[src/rtl/rcc_ppre_update_ctrl.sv]
// APB/timer prescaler update controller: defers ratio changes to a
// divider period boundary, with settle window, done pulse and timeout.
module rcc_ppre_update_ctrl #(
  parameter int SETTLE_CYC = 2,
  parameter int TMO_CYC    = 32
) (
  input  logic       i_clk,
  input  logic       rst,
  input  logic       wr_req,
  input  logic [2:0] wr_ppre,
  input  logic       wr_timpre,
  input  logic       div_en,
  input  logic       err_clr,
  output logic [2:0] div_sel,
  output logic       timpre,
  output logic       busy,
  output logic       upd_done,
  output logic       tmo_err
);

  typedef enum logic [1:0] {
    IDLE,
    WAIT_BND,
    HOLD,
    DONE
  } state_t;

  localparam logic [7:0] TMO_LAST = 8'(TMO_CYC - 1);
  localparam logic [3:0] SET_LAST = 4'(SETTLE_CYC - 1);

  state_t     state_q, state_d;
  logic [3:0] tgt_q, tgt_d;
  logic [3:0] pend_q, pend_d;
  logic       pend_v_q, pend_v_d;
  logic [7:0] tmo_q, tmo_d;
  logic [3:0] set_q, set_d;
  logic [3:0] out_d;
  logic       err_d;
  logic       done_d;
  logic [3:0] wr_val;
  logic [3:0] cur;

  assign wr_val = {wr_timpre, wr_ppre};
  assign cur    = {timpre, div_sel};

  always_comb begin
    state_d  = state_q;
    tgt_d    = tgt_q;
    pend_d   = pend_q;
    pend_v_d = pend_v_q;
    tmo_d    = tmo_q;
    set_d    = set_q;
    out_d    = cur;
    err_d    = tmo_err;
    done_d   = 1'b0;

    if (err_clr)
      err_d = 1'b0;

    // Writes outside IDLE land in the one-deep slot; newest wins.
    if (wr_req && state_q != IDLE) begin
      pend_d   = wr_val;
      pend_v_d = 1'b1;
    end

    unique case (state_q)
      IDLE: begin
        if (wr_req) begin
          if (wr_val != cur) begin
            tgt_d   = wr_val;
            tmo_d   = 8'd0;
            state_d = WAIT_BND;
          end else begin
            done_d = 1'b1;
          end
        end
      end
      WAIT_BND: begin
        tmo_d = tmo_q + 8'd1;
        if (div_en || tmo_q == TMO_LAST) begin
          out_d   = tgt_q;
          tmo_d   = 8'd0;
          set_d   = 4'd0;
          state_d = HOLD;
          if (!div_en)
            err_d = 1'b1;
        end
      end
      HOLD: begin
        if (set_q == SET_LAST)
          state_d = DONE;
        else
          set_d = set_q + 4'd1;
      end
      DONE: begin
        if (pend_v_d) begin
          tgt_d    = pend_d;
          pend_d   = 4'd0;
          pend_v_d = 1'b0;
          tmo_d    = 8'd0;
          state_d  = WAIT_BND;
        end else begin
          state_d = IDLE;
        end
      end
      default: state_d = IDLE;
    endcase

    if (state_d == DONE)
      done_d = 1'b1;
  end

  always_ff @(posedge i_clk or posedge rst) begin
    if (rst) begin
      state_q  <= IDLE;
      tgt_q    <= 4'd0;
      pend_q   <= 4'd0;
      pend_v_q <= 1'b0;
      tmo_q    <= 8'd0;
      set_q    <= 4'd0;
      div_sel  <= 3'b000;
      timpre   <= 1'b0;
      busy     <= 1'b0;
      upd_done <= 1'b0;
      tmo_err  <= 1'b0;
    end else begin
      state_q  <= state_d;
      tgt_q    <= tgt_d;
      pend_q   <= pend_d;
      pend_v_q <= pend_v_d;
      tmo_q    <= tmo_d;
      set_q    <= set_d;
      {timpre, div_sel} <= out_d;
      busy     <= (state_d != IDLE);
      upd_done <= done_d;
      tmo_err  <= err_d;
    end
  end

endmodule

[config.mk]
export PLATFORM = asap7
export DESIGN_NAME = rcc_ppre_update_ctrl
export DESIGN_NICKNAME = d
export VERILOG_FILES = /design/src/rtl/rcc_ppre_update_ctrl.sv
export SDC_FILE = /design/constraint.sdc
export NUM_CORES = 1
export LEC_CHECK = 0
export CAP_MARGIN = 10
export CORE_MARGIN = 1
export CORE_UTILIZATION = 35
export CORNER = WC
export CTS_CLUSTER_SIZE = 24
export DETAILED_ROUTE_END_ITERATION = 16
export DONT_BUFFER_PORTS = 1
export RECOVER_POWER = 100
export SYNTH_ARGS = -nofsm -noshare
export SYNTH_HDL_FRONTEND = slang
export SYNTH_SLANG_ARGS = --single-unit
[constraint.sdc]
# times in ps, capacitances in fF
create_clock -name i_clk -period 420 [get_ports i_clk]
set_input_delay 126 -clock i_clk [delete_from_list [all_inputs] [get_ports i_clk]]
set_output_delay 126 -clock i_clk [all_outputs]
set_load 3 [all_outputs]
==> metrics.md, run 1 <==
| Metric | Value |
|---|---|
| Status | `finished, violations left` |
| Failing checks | `slew limit` |
| Final Hold Fails | `0` |
| Final Wtd Congestion | `0.544` |
| Number of diodes | `0` |
| Top FF cell, synth | `DFFASRHQNx1` |
| M3 wire len | `about 190 um` |
| Final nets | `between 200 and 250` |
| Fillers | `~360` |
| Synth top area share | `46.3%` |
| Gate power share | `a little under half` |
| Ys Warns | `1` |
| Setup TNS | `0 ps` |
| M4 routed WL | `25 um` |
| R2r startpoint | `tmo_q[4]` |
| Synth area leader | `DFFASRHQNx1` |
| NetSw | `0.115 mW` |
| HP Start | `wr_ppre[2]` |
| Vias/cell | `5.71` |
| Total core area | `just under 70 um^2` |
| FFs w/ async S/R, synth | `100%` |
| Drt drc | `0` |
| Total Power | `0.290 mW` |
| Clock network fraction of total power | `16.4%` |
| RSZ-0062 raised after global routing | `no` |
| Die Wd | `10.4 um` |
| FF-to-FF setup slack | `approximately 19 ps` |
| Crit path max fanout | `4` |
| TritonCTS Buffers | `5` |
| Die extent in y | `around 10 um` |
| Gr usage total | `4.88%` |
| CTS tree | `built` |
| Pre-antenna DRT Iters | `3` |
| Hold-fix buffers, CTS | `0` |
| Leak | `249 nW` |
| Worst r2r dst | `set_q[1]` |
| Max Cap Viol | `0` |
| M2 Routed Length | `between 150 and 200 um` |
| Routed len/inst | `1.52 um` |
| Max Clock Freq | `2.49 GHz` |
| First-pass GRT wire length | `~660 um` |
| Top cells by area, synth | `DFFASRHQNx1, NAND2x1, INVx1, AO32x1, OAI21x1` |
| Count of port buffers added during placement | `0` |
| Post-synthesis sequential area ratio | `between 40% and 50%` |
| Count of clock tree sinks | `30` |
| Crit Path Category | `flip-flop to flip-flop` |
| CP Capture Type | `flip-flop` |
| Setup bufs post-CTS | `0` |
| Worst-Margin Slew | `385 ps` |
| Internal | `0.174 mW` |
| Full die area | `108 um^2` |
| Clock root buffer | `BUFx2` |
| Crit share post-route | `a little over nine tenths` |
| Share of layout cells above drive strength 1 | `24.0%` |
| Area grow syn2layout | `14.3%` |
| Distinct cells, synth | `29` |
| Syn_area_per_cell | `0.141 um^2` |
| Clk_skew | `7.28 ps` |
| Worst skew pair latency | `75 ps` |
| CP arrival | `448 ps` |
| Reg clk slew, reported paths | `47 ps` |
| Final WS setup | `18.9 ps` |
| Mapped Area | `24.5 um^2` |
| Seq pwr share | `37.6%` |
| Max rail drop VDD | `2150 uV` |
| Largest net degree at the start of global routing | `31` |
| Slew Limit Fails | `31` |
| Wirelength, routed | `slightly above 400 um` |
| Syn Inst Count | `between 150 and 200` |
| Worst slack at placement | `between 15 and 20 ps` |
| DP HPWL | `between 300 and 400 um` |
| Most frequent cells after synthesis | `DFFASRHQNx1, INVx1, NAND2x1, BUFx2, AO21x1` |
| Register-to-Register Path Depth | `5` |
| Hold Crit Depth | `1` |
| Total number of vias | `1531` |
| Vias in the first global route | `1416` |
| Iteration-0 DRC Markers | `39` |
| Placement row count | `30` |
| Congestion Overflow GR | `0` |
| Max Root-Sink Buffers | `2` |
| CP required | `around 470 ps` |
| ANT nets after route | `0` |
| Worst hold path class | `input port to flip-flop` |
| Power Density | `10300 nW/um^2` |
| Slew headroom | `-20.2%` |
| Seq cells post-synth | `30` |
| Final setup fails | `0` |
| Sw Share | `roughly two fifths` |
| IO Pins | `16` |
| Highest Signal Layer | `M5` |
| CTS HTree Levels | `2` |
| Hold Path End | `pend_q[2]` |
| Post-cts sizing count | `0` |
| Initial Util | `36.4%` |
| Fin crit period | `401 ps` |
| CP Launch Type | `flip-flop` |
| Count leader, synth | `DFFASRHQNx1` |
==> power by group through the flow <==
stage	logic [mW]	registers (mW)	clock network [mW]
after floorplan	0.124	0.109	0
after CTS	0.135	0.109	0.0492
after detailed placement	0.135	0.111	0
final	0.133	0.109	0.0476
after global routing	0.141	0.111	0.0510
after global placement	0.134	0.111	0
==> stage by stage <==
step	cells	util (%)	hold WS (ps)	area [um^2]
floorplan	203	-	84.3	25.8
global placement	260	40.5	86.9	27.3
detailed placement	260	40.5	87.6	27.3
CTS	268	41.7	43.4	28.1
global route	268	41.6	38.2	28.1
finish	268	41.6	47.1	28.1
==> critical path: stages, from the launching register on <==
cell         delay, ps
DFFASRHQNx1        107
OR5x2               98
OA211x2             61
AOI21x1             38
AO32x1              43
AO21x1              26
==> logic make-up (layout without fill, tap and decap cells) <==
kind of cell    count (synthesis)  after routing  share of synthesized area, %
other cells                     1             30                         0.178
xor+xnor                        5              5                          3.27
flops                          30             30                          46.3
buf+inv                        39             44                          9.21
compound gates                 48             48                          21.3
simple gates                   51             51                          19.7
==> how the worst max path moves through the flow <==
stage | start | end | slack (ps) | cells after the start
6_report | tmo_q[4] | set_q[1] | 19 | 5
5_1_grt | tmo_q[4] | set_q[1] | 10 | 5
4_1_cts | tmo_q[4] | set_q[1] | 19 | 5
3_5_place_dp | wr_ppre[2] | tmo_q[5] | 17 | 5
3_3_place_gp | wr_ppre[2] | tmo_q[4] | 19 | 5
2_1_floorplan | tmo_q[0] | set_q[1] | 4 | 5
==> metal layers <==
layer	up-vias	track usage [%]
M7	-	0
M6	0	0
M5	0	2.63
M4	17	1.67
M3	53	8.48
M2	847	11.4
M1	614	-
==> area by class of cell <==
class | instances | area [um^2] | area share (%)
well taps | 60 | 1.75 | 6.24
repair buffers | 10 | 0.802 | 2.86
inverters | 26 | 1.14 | 4.05
multi-input cells | 104 | 10.8 | 38.7
tie cells | 30 | 1.31 | 4.68
flip-flops and latches | 30 | 11.4 | 40.5
clock inverters | 1 | 0.0875 | 0.312
clock buffers | 7 | 0.744 | 2.65
==> state kept, by name (all words and copies together) (netlist names) <==
name and cells:
state_q 2, busy 1, tmo_q 8, pend_q 4
pend_v_q 1, timpre 1, set_q 4, upd_done 1
tgt_q 4, div_sel 3, tmo_err 1
==> cells in the final DEF (no fill, tap or decap), drive strengths merged, types with 2 or more instances in the layout <==
| cell | count |
|---|---|
| OAI21 | 8 |
| AND4 | 2 |
| TIEHI | 30 |
| OR4 | 2 |
| DFFASRHQN | 30 |
| BUF | 17 |
| AO32 | 8 |
| AND2 | 7 |
| NOR2 | 2 |
| AND3 | 3 |
| INV | 27 |
| AO21 | 10 |
| OA21 | 9 |
| AOI21 | 5 |
| NAND2 | 20 |
| OR2 | 3 |
| XOR2 | 4 |
| OR3 | 9 |
| OA211 | 6 |
Note: power is estimated with default switching activity, not from simulation.
==> run 2, diff against run 1 <==
--- a/config.mk
+++ b/config.mk
@@ -6,13 +6,15 @@
 export NUM_CORES = 1
 export LEC_CHECK = 0
 export CAP_MARGIN = 10
+export CELL_PAD_IN_SITES_DETAIL_PLACEMENT = 1
+export CELL_PAD_IN_SITES_GLOBAL_PLACEMENT = 1
 export CORE_MARGIN = 1
 export CORE_UTILIZATION = 35
 export CORNER = WC
 export CTS_CLUSTER_SIZE = 24
 export DETAILED_ROUTE_END_ITERATION = 16
 export DONT_BUFFER_PORTS = 1
-export RECOVER_POWER = 100
+export PLACE_DENSITY_LB_ADDON = 0.1
 export SYNTH_ARGS = -nofsm -noshare
 export SYNTH_HDL_FRONTEND = slang
 export SYNTH_SLANG_ARGS = --single-unit
==> constraint.sdc (replaced) <==
# times in ps, capacitances in fF
create_clock -name i_clk -period 420 [get_ports i_clk]
set_input_delay 126 -clock i_clk [delete_from_list [all_inputs] [get_ports i_clk]]
set_output_delay 126 -clock i_clk [all_outputs]
set_load 0.5 [all_outputs]
==> run 2 against run 1 <==
  * The run now ends clean
  * Critical path depth stayed put
  * Non-clock buffer count up 1
  * Hold slack gained 0.94 ps
  * Via count up 6.1%
  * Clock skew is 0.43 ps lower
  * Count of clock-buffer cells in the layout rose by 1
  * Critical endpoint unchanged
  * Highest routed layer unchanged
==> metrics.md, run 2 (synthesized netlist as in run 1, its figures left out) <==
| Metric | Value |
|---|---|
| Status | `completed (was finished, violations left)` |
| Routed len/inst | `1.77 um (was 1.52 um)` |
| Final setup fails | `0 (unchanged)` |
| Reg clk slew, reported paths | `46 ps (was 47 ps)` |
| Post-cts sizing count | `0 (unchanged)` |
| Max rail drop VDD | `2140 uV (was 2150 uV)` |
| Delay-heaviest family, CP | `compound AO/OA/AOI/OAI gates (unchanged)` |
| Final Hold Fails | `0 (unchanged)` |
| FF-to-FF setup slack | `22 ps (was 19 ps)` |
| Pre-antenna DRT Iters | `3 (unchanged)` |
| Worst-Margin Slew | `202 ps (was 385 ps)` |
| Initial Util | `36.4% (unchanged)` |
| CP arrival | `448 ps (about the same)` |
| Placement row count | `30 (unchanged)` |
| Vias/cell | `6.04 (was 5.71)` |
| Most frequent cells in the layout | `DFFASRHQNx1, TIEHIx1, INVx1 (unchanged)` |
| DP HPWL | `374 um (was 320 um)` |
| Area grow syn2layout | `15.6% (was 14.3%)` |
| Fin crit period | `398 ps (was 401 ps)` |
| Drt drc | `0 (unchanged)` |
| Full die area | `108 um^2 (unchanged)` |
| Vias in the first global route | `1613 (was 1416)` |
| Number of diodes | `0 (unchanged)` |
| Worst skew pair latency | `75 ps (about the same)` |
| Setup TNS | `0 ps (unchanged)` |
| Max Cap Viol | `0 (unchanged)` |
| Crit-path max cell delay | `107 ps (about the same)` |
| First-pass GRT wire length | `780 um (was 660 um)` |
| IO Pins | `16 (unchanged)` |
| Dpl cells | `260 (unchanged)` |
| CTS tree | `built (unchanged)` |
| CP Capture Type | `flip-flop (unchanged)` |
| Gr usage total | `5.70% (was 4.88%)` |
| ANT nets after route | `0 (unchanged)` |
| Share of layout cells above drive strength 1 | `25.4% (was 24.0%)` |
| Register-to-Register Path Depth | `5 (unchanged)` |
| Largest net degree at the start of global routing | `31 (unchanged)` |
| WP depth | `5 (unchanged)` |
| Cell Count, Final, Fillers Out | `269 (was 268)` |
| Leak | `256 nW (was 249 nW)` |
| Clk_skew | `6.85 ps (was 7.28 ps)` |
| Largest register by flop count | `tmo_q (unchanged)` |
| Total number of vias | `1625 (was 1531)` |
| Setup bufs post-CTS | `0 (unchanged)` |
| Area used by multi-input combinational logic | `10.9 um^2 (was 10.8 um^2)` |
| Final Wtd Congestion | `0.562 (was 0.544)` |
| TritonCTS Buffers | `5 (unchanged)` |
| Die extent in y | `10.4 um (unchanged)` |
| CTS HTree Levels | `2 (unchanged)` |
| Die Wd | `10.4 um (unchanged)` |
| Max Root-Sink Buffers | `2 (unchanged)` |
| CP required | `469 ps (was 467 ps)` |
| Wirelength, routed | `477 um (was 408 um)` |
| Slew Limit Fails | `0 (was 31)` |
| Count of clock tree sinks | `30 (unchanged)` |
| Clock root buffer | `BUFx2 (unchanged)` |
| Worst Path Buf+Inv | `0 (unchanged)` |
| Slew headroom | `36.9% (was -20.2%)` |
| Slowest-stage cell, CP | `DFFASRHQNx1 (unchanged)` |
| Crit share post-route | `94.8% (was 95.5%)` |
| Final nets | `217 (was 216)` |
| CP Launch Type | `flip-flop (unchanged)` |
| Worst hold path class | `input port to flip-flop (unchanged)` |
| Max reg flops | `8 (unchanged)` |
| Hold Crit Depth | `2 (was 1)` |
| Max Clock Freq | `2.51 GHz (was 2.49 GHz)` |
| Reg area | `11.4 um^2 (unchanged)` |
| Total core area | `67.4 um^2 (unchanged)` |
| Count of port buffers added during placement | `0 (unchanged)` |
| Iteration-0 DRC Markers | `41 (was 39)` |
| Congestion Overflow GR | `0 (unchanged)` |
| RSZ-0062 raised after global routing | `no (unchanged)` |
| Hold-fix buffers, CTS | `0 (unchanged)` |
| Crit path max fanout | `4 (unchanged)` |
| CP cell instances | `OR5x2 > OA211x2 > AOI21x1 > AO32x1 > AO21x1 (unchanged)` |
| Power Density | `10400 nW/um^2 (was 10300 nW/um^2)` |
| Crit Path Category | `flip-flop to flip-flop (unchanged)` |
| Fillers | `432 (was 358)` |
run 2: power breakdown:
part           leakage (nW)  internal [mW]  total [mW]  switching (mW)
registers              66.6         0.0898       0.107          0.0174
clock network          14.6         0.0282      0.0509          0.0227
logic                   174         0.0641       0.136          0.0715
run 2: per-layer routing:
metal	global-route usage (%)	vias to the layer above	routed length, um
M7	0	-	0
M6	0	0	0
M5	1.43	0	9
M4	2.90	11	37
M3	12.0	61	244
M2	11.4	937	186
M1	-	616	-
run 2: per-stage QoR:
stage	utilization, %	hold slack (ps)	power, mW	worst slack [ps]	instance area [um^2]
after floorplan	-	84.3	0.228	4.26	25.8
after global placement	40.6	88.0	0.242	17.1	27.3
after detailed placement	40.6	87.6	0.244	14.3	27.3
after CTS	41.9	46.0	0.294	8.30	28.2
after global routing	42.1	41.8	0.306	12.8	28.4
final	42.1	48.0	0.294	21.6	28.4
run 2: cell type report:
class,count,area share [%]
inverters,26,4.06
repair buffers,11,3.60
well taps,60,6.17
tie cells,30,4.63
multi-input cells,104,38.3
flip-flops and latches,30,40.1
clock buffers,8,3.14
run 2: final timing paths:
check | startpoint | end
min in group asynchronous | rst | div_sel[0]
worst max-delay path | tmo_q[4] | set_q[1]
worst min register to register | tgt_q[2] | tgt_q[2]
worst max register to register | tmo_q[4] | set_q[1]
worst min-delay path | div_en | state_q[1]
max in group asynchronous | rst | busy
==> run 3, diff against run 2 <==
--- a/config.mk
+++ b/config.mk
@@ -14,7 +14,7 @@
 export CTS_CLUSTER_SIZE = 24
 export DETAILED_ROUTE_END_ITERATION = 16
 export DONT_BUFFER_PORTS = 1
-export PLACE_DENSITY_LB_ADDON = 0.1
+export PLACE_DENSITY = 0.72
 export SYNTH_ARGS = -nofsm -noshare
 export SYNTH_HDL_FRONTEND = slang
 export SYNTH_SLANG_ARGS = --single-unit
==> run 3 against run 2 <==
  * Sequential cell count unchanged
  * Via count decreased by 6.0%
  * Largest power group unchanged
  * Non-clock buffer count decreased by 1
  * Largest cell class unchanged
==> metrics.md, run 3 (synthesized netlist as in run 1, its figures left out) <==
| Metric | Value |
|---|---|
| CP arrival | `446 ps (was 448 ps)` |
| First-pass GRT wire length | `672 um (was 780 um)` |
| Crit share post-route | `95.0% (was 94.8%)` |
| CTS HTree Levels | `2 (unchanged)` |
| Initial Util | `36.4% (unchanged)` |
| Slew headroom | `37.3% (was 36.9%)` |
| Reg area | `11.4 um^2 (unchanged)` |
| NetSw | `0.109 mW (was 0.112 mW)` |
| Setup bufs post-CTS | `0 (unchanged)` |
| Cell Count, Final, Fillers Out | `268 (was 269)` |
| Worst skew pair latency | `75 ps (about the same)` |
| Final Instance Area | `28.1 um^2 (was 28.4 um^2)` |
| Final nets | `216 (was 217)` |
| Fillers | `421 (was 432)` |
| HP Start | `wr_ppre[2] (was div_en)` |
| CP required | `467 ps (was 469 ps)` |
| Number of diodes | `0 (unchanged)` |
| Crit-path max cell delay | `115 ps (was 107 ps)` |
| Status | `completed (unchanged)` |
| Post-cts sizing count | `0 (unchanged)` |
| Max reg flops | `8 (unchanged)` |
| Max Cap Viol | `0 (unchanged)` |
| Clock root buffer | `BUFx2 (unchanged)` |
| Crit path max fanout | `8 (was 4)` |
| Internal | `0.174 mW (was 0.182 mW)` |
| DP HPWL | `318 um (was 374 um)` |
| Gr usage total | `4.90% (was 5.70%)` |
| Slew Limit Fails | `0 (unchanged)` |
| IO Pins | `16 (unchanged)` |
| Hold-fix buffers, CTS | `0 (unchanged)` |
| Die extent in y | `10.4 um (unchanged)` |
| Congestion Overflow GR | `0 (unchanged)` |
| Placement row count | `30 (unchanged)` |
| WP depth | `5 (unchanged)` |
| Reg clk slew, reported paths | `47 ps (was 46 ps)` |
| Placed cell area | `27.3 um^2 (about the same)` |
| Sw Share | `38.4% (was 38.0%)` |
| Hold Crit Depth | `1 (was 2)` |
| CP cell instances | `XOR2x2 > AND4x1 > OA211x2 > AO21x1 > OA21x2 (was OR5x2 > OA211x2 > AOI21x1 > AO32x1 > AO21x1)` |
| Seq pwr share | `38.5% (was 36.5%)` |
| CP Launch Type | `flip-flop (unchanged)` |
| Most frequent cells in the layout | `DFFASRHQNx1, TIEHIx1, INVx1 (unchanged)` |
| Vias in the first global route | `1492 (was 1613)` |
| Die Wd | `10.4 um (unchanged)` |
| Final Wtd Congestion | `0.535 (was 0.562)` |
| Max rail drop VDD | `2110 uV (was 2140 uV)` |
| Final Hold Fails | `0 (unchanged)` |
| Full die area | `108 um^2 (unchanged)` |
| Setup TNS | `0 ps (unchanged)` |
| Gate power share | `44.7% (was 46.2%)` |
| Leak | `251 nW (was 256 nW)` |
| Largest net degree at the start of global routing | `31 (unchanged)` |
| Count of port buffers added during placement | `0 (unchanged)` |
| TritonCTS Buffers | `5 (unchanged)` |
| Crit Path Category | `flip-flop to flip-flop (unchanged)` |
| Max Clock Freq | `2.51 GHz (about the same)` |
| ANT nets after route | `0 (unchanged)` |
| Drt drc | `0 (unchanged)` |
| Worst Path Buf+Inv | `0 (unchanged)` |
| Total number of vias | `1527 (was 1625)` |
| Delay-heaviest family, CP | `compound AO/OA/AOI/OAI gates (unchanged)` |
| Wirelength, routed | `403 um (was 477 um)` |
| R2r startpoint | `div_sel[2] (was tmo_q[4])` |
| Fin crit period | `399 ps (was 398 ps)` |
| Worst-Margin Slew | `201 ps (was 202 ps)` |
| Vias/cell | `5.70 (was 6.04)` |
| Slowest-stage cell, CP | `DFFASRHQNx1 (unchanged)` |
| Iteration-0 DRC Markers | `39 (was 41)` |
| Hold Path End | `pend_q[2] (was state_q[1])` |
| CTS tree | `built (unchanged)` |
| Worst hold path class | `input port to flip-flop (unchanged)` |
| FF-to-FF setup slack | `21 ps (was 22 ps)` |
| Count of clock tree sinks | `30 (unchanged)` |
| Clock network fraction of total power | `16.8% (was 17.3%)` |
| Dpl cells | `260 (unchanged)` |
| RSZ-0062 raised after global routing | `no (unchanged)` |
| CP Capture Type | `flip-flop (unchanged)` |
| Pre-antenna DRT Iters | `3 (unchanged)` |
| WHS | `48.4 ps (was 48.0 ps)` |
| Final setup fails | `0 (unchanged)` |
| Area used by multi-input combinational logic | `10.9 um^2 (unchanged)` |
| Power Density | `10100 nW/um^2 (was 10400 nW/um^2)` |
| Max Root-Sink Buffers | `2 (unchanged)` |
| Clk_skew | `7.54 ps (was 6.85 ps)` |
| Share of layout cells above drive strength 1 | `25.0% (was 25.4%)` |
| Area grow syn2layout | `14.4% (was 15.6%)` |
| Total core area | `67.4 um^2 (unchanged)` |
| Largest register by flop count | `tmo_q (unchanged)` |
| Register-to-Register Path Depth | `5 (unchanged)` |
| Worst r2r dst | `tmo_q[5] (was set_q[1])` |
| Routed len/inst | `1.50 um (was 1.77 um)` |
==> run 3: worst max path at each step <==
stage	from	endpoint	slack (ps)
5_1_grt	tmo_q[4]	set_q[1]	11
3_5_place_dp	wr_ppre[2]	tmo_q[5]	19
4_1_cts	tmo_q[4]	tmo_q[7]	21
3_3_place_gp	wr_ppre[2]	tmo_q[5]	21
2_1_floorplan	tmo_q[0]	set_q[1]	4
6_report	div_sel[2]	tmo_q[5]	21
==> run 3: final cells by class <==
cell class                      count  area share, %
Sequential cell                    30           40.5
Multi-Input combinational cell    104           38.7
Tap cell                           60           6.23
Tie cell                           30           4.67
Inverter                           26           4.10
Timing Repair Buffer               10           2.86
Clock buffer                        7           2.65
Clock inverter                      1          0.312
==> run 3: routing by layer <==
metal,GRT usage (%),vias up,routed length [um],share of wire (%)
M1,-,614,-,-
M2,11.5,852,178,44
M3,8.71,46,183,45
M4,1.86,15,22,5.5
M5,2.09,0,18,4.5
M6,0,0,0,0
M7,0,-,0,0
==> run 3: worst reg2reg max path, stage delays in order (launching register included) <==
cell and delay (ps):
DFFASRHQNx1 115, XOR2x2 60, AND4x1 58, OA211x2 68
AO21x1 38, OA21x2 32
==> run 3: power by group through the flow <==
stage / sequential (mW) / combinational [mW] / clock, mW
2_1_floorplan: 0.109 / 0.118 / 0
3_3_place_gp: 0.110 / 0.126 / 0
3_5_place_dp: 0.111 / 0.127 / 0
4_1_cts: 0.109 / 0.128 / 0.0485
5_1_grt: 0.111 / 0.135 / 0.0505
6_report: 0.109 / 0.126 / 0.0474
==> run 3: metrics by stage <==
step	utilization, %	setup slack (ps)	power [mW]
2_1_floorplan	-	4.26	0.228
3_3_place_gp	40.5	20.9	0.237
3_5_place_dp	40.5	19.0	0.238
4_1_cts	41.7	20.7	0.285
5_1_grt	41.7	10.8	0.296
6_report	41.7	21.2	0.283
